## src/rtl/pattern_detect_ctrl_pkg.sv

```systemverilog
// Shared definitions for the programmable serial pattern detector.
//   state_t     : controller state encoding (IDLE, RUN, DONE)
//   RST_PATTERN : configuration pattern loaded by reset (zero-extended 'b1011)
//   RST_LEN     : configuration length loaded by reset
package pattern_detect_ctrl_pkg;

  typedef enum logic [1:0] {
    ST_IDLE = 2'd0,
    ST_RUN  = 2'd1,
    ST_DONE = 2'd2
  } state_t;

  localparam logic [15:0] RST_PATTERN = 16'b1011;
  localparam int          RST_LEN     = 4;

endpackage

```

## src/rtl/pattern_match_core.sv

```systemverilog
// Shift register, fill counter and length-masked compare for the detector.
// Ports:
//   clk        : clock, rising edge
//   shift_en   : accept d into the shift register this cycle
//   clear      : zero shift register and fill counter (reset / start)
//   clear_fill : with shift_en, zero fill instead of advancing it
//   d          : serial data bit
//   len        : active pattern length (1..MAX_LEN)
//   pattern    : pattern, bit [len-1] is the oldest bit
//   hit        : the shift register as it would be after accepting d matches
module pattern_match_core #(
  parameter int MAX_LEN = 8,
  parameter int LEN_W   = 4
) (
  input  logic               clk,
  input  logic               shift_en,
  input  logic               clear,
  input  logic               clear_fill,
  input  logic               d,
  input  logic [LEN_W-1:0]   len,
  input  logic [MAX_LEN-1:0] pattern,
  output logic               hit
);

  logic [MAX_LEN-1:0] sr_reg;
  logic [MAX_LEN-1:0] sr_next;
  logic [MAX_LEN-1:0] mask;
  logic [LEN_W-1:0]   fill_reg;
  logic [LEN_W-1:0]   fill_next;

  assign sr_next   = {sr_reg[MAX_LEN-2:0], d};
  assign fill_next = (fill_reg == LEN_W'(MAX_LEN)) ? fill_reg : fill_reg + 1'b1;

  // Only the low len bits take part in the compare.
  generate
    for (genvar gi = 0; gi < MAX_LEN; gi++) begin : g_mask
      assign mask[gi] = (32'(len) > gi);
    end
  endgenerate

  // Evaluated on the post-shift values so the controller can register the
  // match in the same edge that stores the completing bit.
  assign hit = (fill_next >= len) && (((sr_next ^ pattern) & mask) == '0);

  always_ff @(posedge clk) begin
    if (clear) begin
      sr_reg   <= '0;
      fill_reg <= '0;
    end else if (shift_en) begin
      sr_reg   <= sr_next;
      fill_reg <= clear_fill ? '0 : fill_next;
    end
  end

endmodule

```

## src/rtl/pattern_detect_ctrl.sv

```systemverilog
// Controller for runtime-programmable serial pattern detection.
// Ports:
//   clk_i, rst_i        : clock and synchronous active-high reset
//   cfg_we_i, cfg_*_i   : configuration write (accepted only in IDLE)
//   cfg_err_o           : pulse, configuration write rejected (bad length)
//   start_i, abort_i    : arm / disarm requests
//   d_valid_i, d_i      : serial bit stream
//   busy_o              : high while armed (RUN)
//   match_o             : pulse per detected match (one cycle after the bit)
//   match_cnt_o         : saturating match count since last start
//   done_o              : pulse with the match that reaches the target
module pattern_detect_ctrl
  import pattern_detect_ctrl_pkg::*;
#(
  parameter int MAX_LEN = 8,
  parameter int LEN_W   = 4,
  parameter int CNT_W   = 8
) (
  input  logic               clk_i,
  input  logic               rst_i,
  input  logic               cfg_we_i,
  input  logic [MAX_LEN-1:0] cfg_pattern_i,
  input  logic [LEN_W-1:0]   cfg_len_i,
  input  logic               cfg_overlap_i,
  input  logic [CNT_W-1:0]   cfg_target_i,
  output logic               cfg_err_o,
  input  logic               start_i,
  input  logic               abort_i,
  input  logic               d_valid_i,
  input  logic               d_i,
  output logic               busy_o,
  output logic               match_o,
  output logic [CNT_W-1:0]   match_cnt_o,
  output logic               done_o
);

  state_t             state_reg, state_next;
  logic [MAX_LEN-1:0] cfg_pattern_reg;
  logic [LEN_W-1:0]   cfg_len_reg;
  logic               cfg_overlap_reg;
  logic [CNT_W-1:0]   cfg_target_reg;
  logic [CNT_W-1:0]   cnt_reg;
  logic [CNT_W-1:0]   cnt_inc;
  logic               match_reg, done_reg, err_reg;

  logic len_ok, cfg_accept, cfg_reject, start_ok;
  logic shift_en, count_en, done_hit, hit;

  assign len_ok  = (cfg_len_i != '0) && (cfg_len_i <= LEN_W'(MAX_LEN));
  assign cnt_inc = (&cnt_reg) ? cnt_reg : cnt_reg + 1'b1;

  pattern_match_core #(
    .MAX_LEN (MAX_LEN),
    .LEN_W   (LEN_W)
  ) u_core (
    .clk        (clk_i),
    .shift_en   (shift_en),
    .clear      (rst_i | start_ok),
    .clear_fill (hit & ~cfg_overlap_reg),
    .d          (d_i),
    .len        (cfg_len_reg),
    .pattern    (cfg_pattern_reg),
    .hit        (hit)
  );

  always_comb begin
    state_next = state_reg;
    cfg_accept = 1'b0;
    cfg_reject = 1'b0;
    start_ok   = 1'b0;
    shift_en   = 1'b0;
    count_en   = 1'b0;
    done_hit   = 1'b0;
    case (state_reg)
      ST_IDLE: begin
        if (cfg_we_i) begin
          cfg_accept = len_ok;
          cfg_reject = ~len_ok;
        end
        // A rejected write in the same cycle blocks the start.
        if (start_i && !cfg_reject) begin
          start_ok   = 1'b1;
          state_next = ST_RUN;
        end
      end
      ST_RUN: begin
        if (abort_i) begin
          state_next = ST_IDLE;
        end else if (d_valid_i) begin
          shift_en = 1'b1;
          if (hit) begin
            count_en = 1'b1;
            if ((cfg_target_reg != '0) && (cnt_inc == cfg_target_reg)) begin
              done_hit   = 1'b1;
              state_next = ST_DONE;
            end
          end
        end
      end
      ST_DONE: state_next = ST_IDLE;
      default: state_next = ST_IDLE;
    endcase
  end

  always_ff @(posedge clk_i) begin
    if (rst_i) begin
      state_reg       <= ST_IDLE;
      cfg_pattern_reg <= RST_PATTERN[MAX_LEN-1:0];
      cfg_len_reg     <= LEN_W'(RST_LEN);
      cfg_overlap_reg <= 1'b1;
      cfg_target_reg  <= '0;
      cnt_reg         <= '0;
      match_reg       <= 1'b0;
      done_reg        <= 1'b0;
      err_reg         <= 1'b0;
    end else begin
      state_reg <= state_next;
      match_reg <= count_en;
      done_reg  <= done_hit;
      err_reg   <= cfg_reject;
      if (cfg_accept) begin
        cfg_pattern_reg <= cfg_pattern_i;
        cfg_len_reg     <= cfg_len_i;
        cfg_overlap_reg <= cfg_overlap_i;
        cfg_target_reg  <= cfg_target_i;
      end
      if (start_ok) begin
        cnt_reg <= '0;
      end else if (count_en) begin
        cnt_reg <= cnt_inc;
      end
    end
  end

  assign busy_o      = (state_reg == ST_RUN);
  assign match_o     = match_reg;
  assign done_o      = done_reg;
  assign cfg_err_o   = err_reg;
  assign match_cnt_o = cnt_reg;

endmodule

```

## config.mk

```make
export PLATFORM = asap7
export DESIGN_NAME = pattern_detect_ctrl
export DESIGN_NICKNAME = d
export VERILOG_FILES = /design/src/rtl/pattern_detect_ctrl_pkg.sv /design/src/rtl/pattern_match_core.sv /design/src/rtl/pattern_detect_ctrl.sv
export SDC_FILE = /design/constraint.sdc
export NUM_CORES = 1
export LEC_CHECK = 0
export ABC_AREA = 1
export ABC_CLOCK_PERIOD_IN_PS = 515
export CORE_MARGIN = 2.5
export CORE_UTILIZATION = 50
export CORNER = WC
export CTS_CLUSTER_DIAMETER = 40
export DETAILED_ROUTE_END_ITERATION = 7
export DONT_BUFFER_PORTS = 1
export GPL_ROUTABILITY_DRIVEN = 1
export PLACE_DENSITY = 0.68
export SYNTH_ARGS = -nofsm -noshare
export SYNTH_HDL_FRONTEND = slang
export SYNTH_SLANG_ARGS = --single-unit
```

## constraint.sdc

```tcl
# times in ps, capacitances in fF
create_clock -name clk_i -period 515 [get_ports clk_i]
set_input_delay 0 -clock clk_i [delete_from_list [all_inputs] [get_ports clk_i]]
set_output_delay 0 -clock clk_i [all_outputs]
set_load 1 [all_outputs]
```

* After elaboration in Yosys (flattened, before gate mapping) *
Index checks and enable logic that the tools add are counted.

storage, ports and cells
  register bits after elaboration = 45
  bits of input ports = 28
  output and inout bits = 12
  logic and storage cells = 77

cells by class
  $add $sub $neg = 2
  magnitude comparators = 10
  eq/ne operators = 7
  muxes and demuxes = 23
  bitwise logic cells = 10
  reduce and logical (&&, ||, !) cells = 14

operator list
  kind                                                                              count
  4-bit by 3-bit greater-than comparator with 1-bit output (second input constant)  4
  1-bit two-way mux                                                                 14
  2-bit two-way mux                                                                 5
  8-bit by 1-bit adder with 8-bit output (second input constant)                    1
  8-bit AND                                                                         1
  8-bit == test                                                                     1
  4-bit by 1-bit greater-than comparator with 1-bit output (second input constant)  2
  4-bit by 2-bit greater-than comparator with 1-bit output (second input constant)  2
  8-bit logical NOT                                                                 1
  4-bit two-way mux                                                                 2
  8-bit two-way mux                                                                 1
  8-bit AND reduction                                                               1
  8-bit nonzero test                                                                1
  8-bit bitwise XOR                                                                 1
  3-bit by 2-bit != test with 1-bit output (second input constant)                  2
  1-bit NOT                                                                         6
  5-bit OR reduction                                                                1
  4-bit by 1-bit adder with 4-bit output (second input constant)                    1
  4-bit == test (second input constant)                                             1
  4-bit greater-or-equal comparator                                                 1
  4-bit <= comparator (second input constant)                                       1
  1-bit logical AND                                                                 4
  2-bit one-hot mux with 2 select lines                                             1
  4-bit AND reduction                                                               1
  9 further kinds                                                                   10

* Logic depth before layout (Yosys ltp) *
  depth in word-level cells = 10
  mapped depth = 13
  depth with buffers taken out = 11

* By module *
Synthesis repeated with hierarchy kept, for this count alone.

unflattened totals
  cells, all modules = 337
  area total of the unflattened synthesis = 40.124 um^2

modules (own cells, without submodules)
  module               times used  cells each  area each (um^2)
  pattern_detect_ctrl  1           230         27.469
  pattern_match_core   1           107         12.655

* Worst setup path after synthesis *
OpenSTA, ideal clock, no wires.

  kind = flip-flop to flip-flop
  start = register cnt_reg[0] (netlist: match_cnt_o[0])
  end = register state_reg[0]
  setup time = 30.0 ps
  arrival time = 403.8 ps
  required time = 485.0 ps
  path slack = 81.2 ps
  cell stages (with the launch flop) = 11
  buffers on the path = 0
  clock period less this slack = 433.8 ps
  cell sequence = DFFHQNx1 NOR2x2 NAND2x2 NOR2x2 NOR2x1 XOR2x2 NAND2x1 NOR2x1 NAND2x2 OAI21x1 AOI21x1

between the ends
  cells in the longest elaborated chain, start to end = 6
  elaborated cells on any way between the ends = 7
  classes of those cells = add/sub (1); eq/ne (2); mux (1); reduce/logical (3)

RTL lines
  element                                                                        RTL line                    RTL
  from (decl)                                                                    pattern_detect_ctrl.sv:42   logic [CNT_W-1:0] cnt_reg;
  from (signal assigned)                                                         pattern_detect_ctrl.sv:130  cnt_reg <= cnt_inc;
  8-bit by 1-bit adder with 8-bit output or 8-bit AND reduction (tied branches)  pattern_detect_ctrl.sv:50   assign cnt_inc = (&cnt_reg) ? cnt_reg : cnt_reg + 1'b1;
  8-bit two-way mux *                                                            pattern_detect_ctrl.sv:50
  8-bit == test *                                                                pattern_detect_ctrl.sv:93   if ((cfg_target_reg != '0) && (cnt_inc == cfg_target_reg)) begin
  1-bit logical AND *                                                            pattern_detect_ctrl.sv:93
  3-bit by 2-bit != test with 1-bit output (no line) *                           --
  4-bit AND reduction (no line) *                                                --
  to (signal assigned)                                                           pattern_detect_ctrl.sv:117  state_reg <= state_next;
  to (decl)                                                                      pattern_detect_ctrl.sv:37   state_t state_reg, state_next;

Mark *: on every way between the ends. The rest lies on a longest branch, timed or not.
A chain may end at the register's enable or synchronous reset.

* Worst setup path after layout *
Same ends and word-level chain as after synthesis.

==> flow_summary.toml <==
[outcome]
outcome = "finished clean"

[setup_path]
critPathKind = "reg -> reg"
crit_path_end_kind = "flip-flop"
cp.arrival_ps = 557
critical_path.max_fanout = 5
cp.required_ps = 586
cp-start-kind = "flip-flop"
r2r-end = "state_reg[0]$_SDFFE_PP0P_"
rr_startpoint = "match_cnt_o[0]$_SDFFE_PP0P_"
rr_worst_depth = 11
reg2reg_slack_ps = 29

[timing]
final.setup.worst_slack_ps = 28.9
fin_crit_sh = 0.944
timing.setup.tns_ps = 0
min_period_ps = 486
tightest_slew_ps = 232
skew_ps = 8.60
relSlewSlack = 0.275
rsz0062_at_grt = "no"
slew_viol_final = 0
hold_violations = 0
max_freq_mhz = 2060
setup_violations = 0

[cts]
cts_resized = 0
worstSkewPairLatency_ps = 84
cts_made_buffers = 5
root_buffer = "BUFx2"
cts_buffer_depth = 2
cts_tree = "built"
cts.sinks = 45
clk_pin_slew_ps = 62
cts-htree-levels = 2

[placed_design]
placed_cells = 376
dpl.hpwl_um = 593
io_buffer_count = 0
gp_congestion = 0.564
place_ws_ps = 59.2

[hold_path]
hold_depth = 5
hold_end = "cfg_err_o$_SDFF_PP0_"
min_from = "cfg_len_i[1]"
hold_class = "in -> reg"

[route]
drcViolationCount = 0
totalWireLength_um = 823
vias_per_cell = 6.05
drt-pass1-iter-count = 3
routedWlPerCell_um = 1.74
drtAntennaViolNets = 0
via_count = 2860
drt-initial-drc-count = 76

[finish]
final_nets = 436
antennaDiodeCount = 0
syn_to_final_growth_pct = 17.6
layout-drive-gt1-share = 0.421
final_cells = 473
n_fill_cell = 421

[die]
num_rows = 32
start_util = 0.530
ios = 40
design.die.area_um2 = 199
fp.dieH_um = 14.1
die_x_um = 14.1
coreArea_um2 = 77.9

[grt]
use_m2 = 0.113
grt_max_degree = 31
busiest_layer = "M2"
grt.m3_usage = 0.0998
globalRoutem4Util = 0.0219
grt_pass1_vias = 2768
grt-ovfl-total = 0
grt_pass1_wl_um = 1310
grtUsageTotal = 0.0515

[logic_synthesis]
synthesis.area_um2 = 41.3
yosysTopAreaCellShare = 0.318
syn_inst = 331
synth_area_leaders = "DFFHQNx1 (32%), AOI21x1 (6.5%), OAI21x1 (6.2%)"
synth.avg_cell_area_um2 = 0.125
synth_warnings = 1
synth_ff_type = "DFFHQNx1"
yosysUniqueCellTypes = 31
synth-seq-cells = 45
syn-num-nets = 359
synth_top_area_cell = "DFFHQNx1"
synth-async-reset-ratio = 0
ys_seq_area_frac = 0.318

[power]
power_density_mw_per_mm2 = 3680
vdd_drop_max_uv = 1260
p_total_uw = 179
p_leak_uw = 0.599

[job]
max-cap-violations = 0
worst max-delay path, cell delays in order, from the launching register on:
cell and delay [ps]:
DFFHQNx1 119, NOR2x2 51, NAND2x2 47, NOR2x2 37, NOR2x1 28, XOR2x2 47, NAND2x1 22, NOR2x1 26
NAND2x2 30, OAI21x1 20, AOI21x1 18, BUFx2 27
metrics by stage:
stage          hold WS [ps]  utilization  cell area, um^2
2_1_floorplan          4.14            -             41.3
3_3_place_gp          -3.13        0.529             41.2
3_5_place_dp          -2.31        0.529             41.2
4_1_cts               0.334        0.624             48.6
5_1_grt              0.0551        0.624             48.6
6_report               3.25        0.624             48.6
power by group:
group	switching [uW]	internal [uW]	total (uW)
clock network	25.9	22.0	47.9
registers	3.59	86.3	90.0
logic	19.0	21.4	40.9
worst max-delay path by stage:
stage	start	to	cells past startpoint
floorplan	match_cnt_o[0]$_SDFFE_PP0P_	state_reg[0]$_SDFFE_PP0P_	10
global placement	match_cnt_o[0]$_SDFFE_PP0P_	state_reg[0]$_SDFFE_PP0P_	10
detailed placement	match_cnt_o[0]$_SDFFE_PP0P_	state_reg[0]$_SDFFE_PP0P_	10
CTS	match_cnt_o[0]$_SDFFE_PP0P_	state_reg[0]$_SDFFE_PP0P_	11
global route	match_cnt_o[0]$_SDFFE_PP0P_	state_reg[0]$_SDFFE_PP0P_	11
finish	match_cnt_o[0]$_SDFFE_PP0P_	state_reg[0]$_SDFFE_PP0P_	11
layout by cell type (no fill, tap or decap), drive strengths merged:
cell	n
OAI21	22
NAND2	32
AO21	20
XOR2	12
AND2	9
DFFHQN	45
NOR3	4
XNOR2	7
INV	53
AND3	3
NOR2	34
AOI21	23
OA211	9
AO22	1
OA21	18
NAND3	12
BUF	102
AND4	2
OR3	1
synthesized netlist by cell type, types with 3 or more instances:
library cell / n
INVx1: 46
NOR2x1: 29
NOR3x1: 4
BUFx2: 16
NAND3x1: 12
NOR2x2: 5
NAND2x1: 29
INVx2: 5
DFFHQNx1: 45
OA21x2: 18
OAI21x1: 22
AOI21x1: 23
NAND2x2: 3
XOR2x2: 12
AND2x2: 7
XNOR2x2: 6
AND3x1: 3
BUFx3: 3
AO21x1: 20
OA211x2: 9
kinds of logic (layout without fill, tap and decap cells):
| kind of cell | count (synthesis) | in the layout | synth area share |
|---|---|---|---|
| AND/OR/NAND/NOR | 97 | 97 | 0.248 |
| AO/OA/AOI/OAI | 93 | 93 | 0.242 |
| buffers and inverters | 77 | 155 | 0.118 |
| flip-flops | 45 | 45 | 0.318 |
| XOR/XNOR | 19 | 19 | 0.0741 |
per-layer routing:
| layer | share of wire | vias up | wire, um |
|---|---|---|---|
| M1 | - | 1194 | - |
| M2 | 0.40 | 1534 | 330 |
| M3 | 0.46 | 106 | 381 |
| M4 | 0.091 | 26 | 75 |
| M5 | 0.041 | 0 | 34 |
| M6 | 0 | 0 | 0 |
| M7 | 0 | - | 0 |
what timing repair did:
action | CTS | global route
hold buffers | 89 | 0
endpoints found under the hold margin | 40 | 0
setup buffers | 0 | 0
final cells by class:
| type | count | area, um^2 | area share |
|---|---|---|---|
| multi-input combinational | 209 | 23.3 | 0.480 |
| inverter | 53 | 2.54 | 0.0522 |
| sequential | 45 | 13.1 | 0.270 |
| clock buffer | 8 | 0.846 | 0.0174 |
| timing repair buffer | 94 | 6.87 | 0.141 |
| tap | 64 | 1.87 | 0.0384 |
Power figures use the tool's default switching activity.
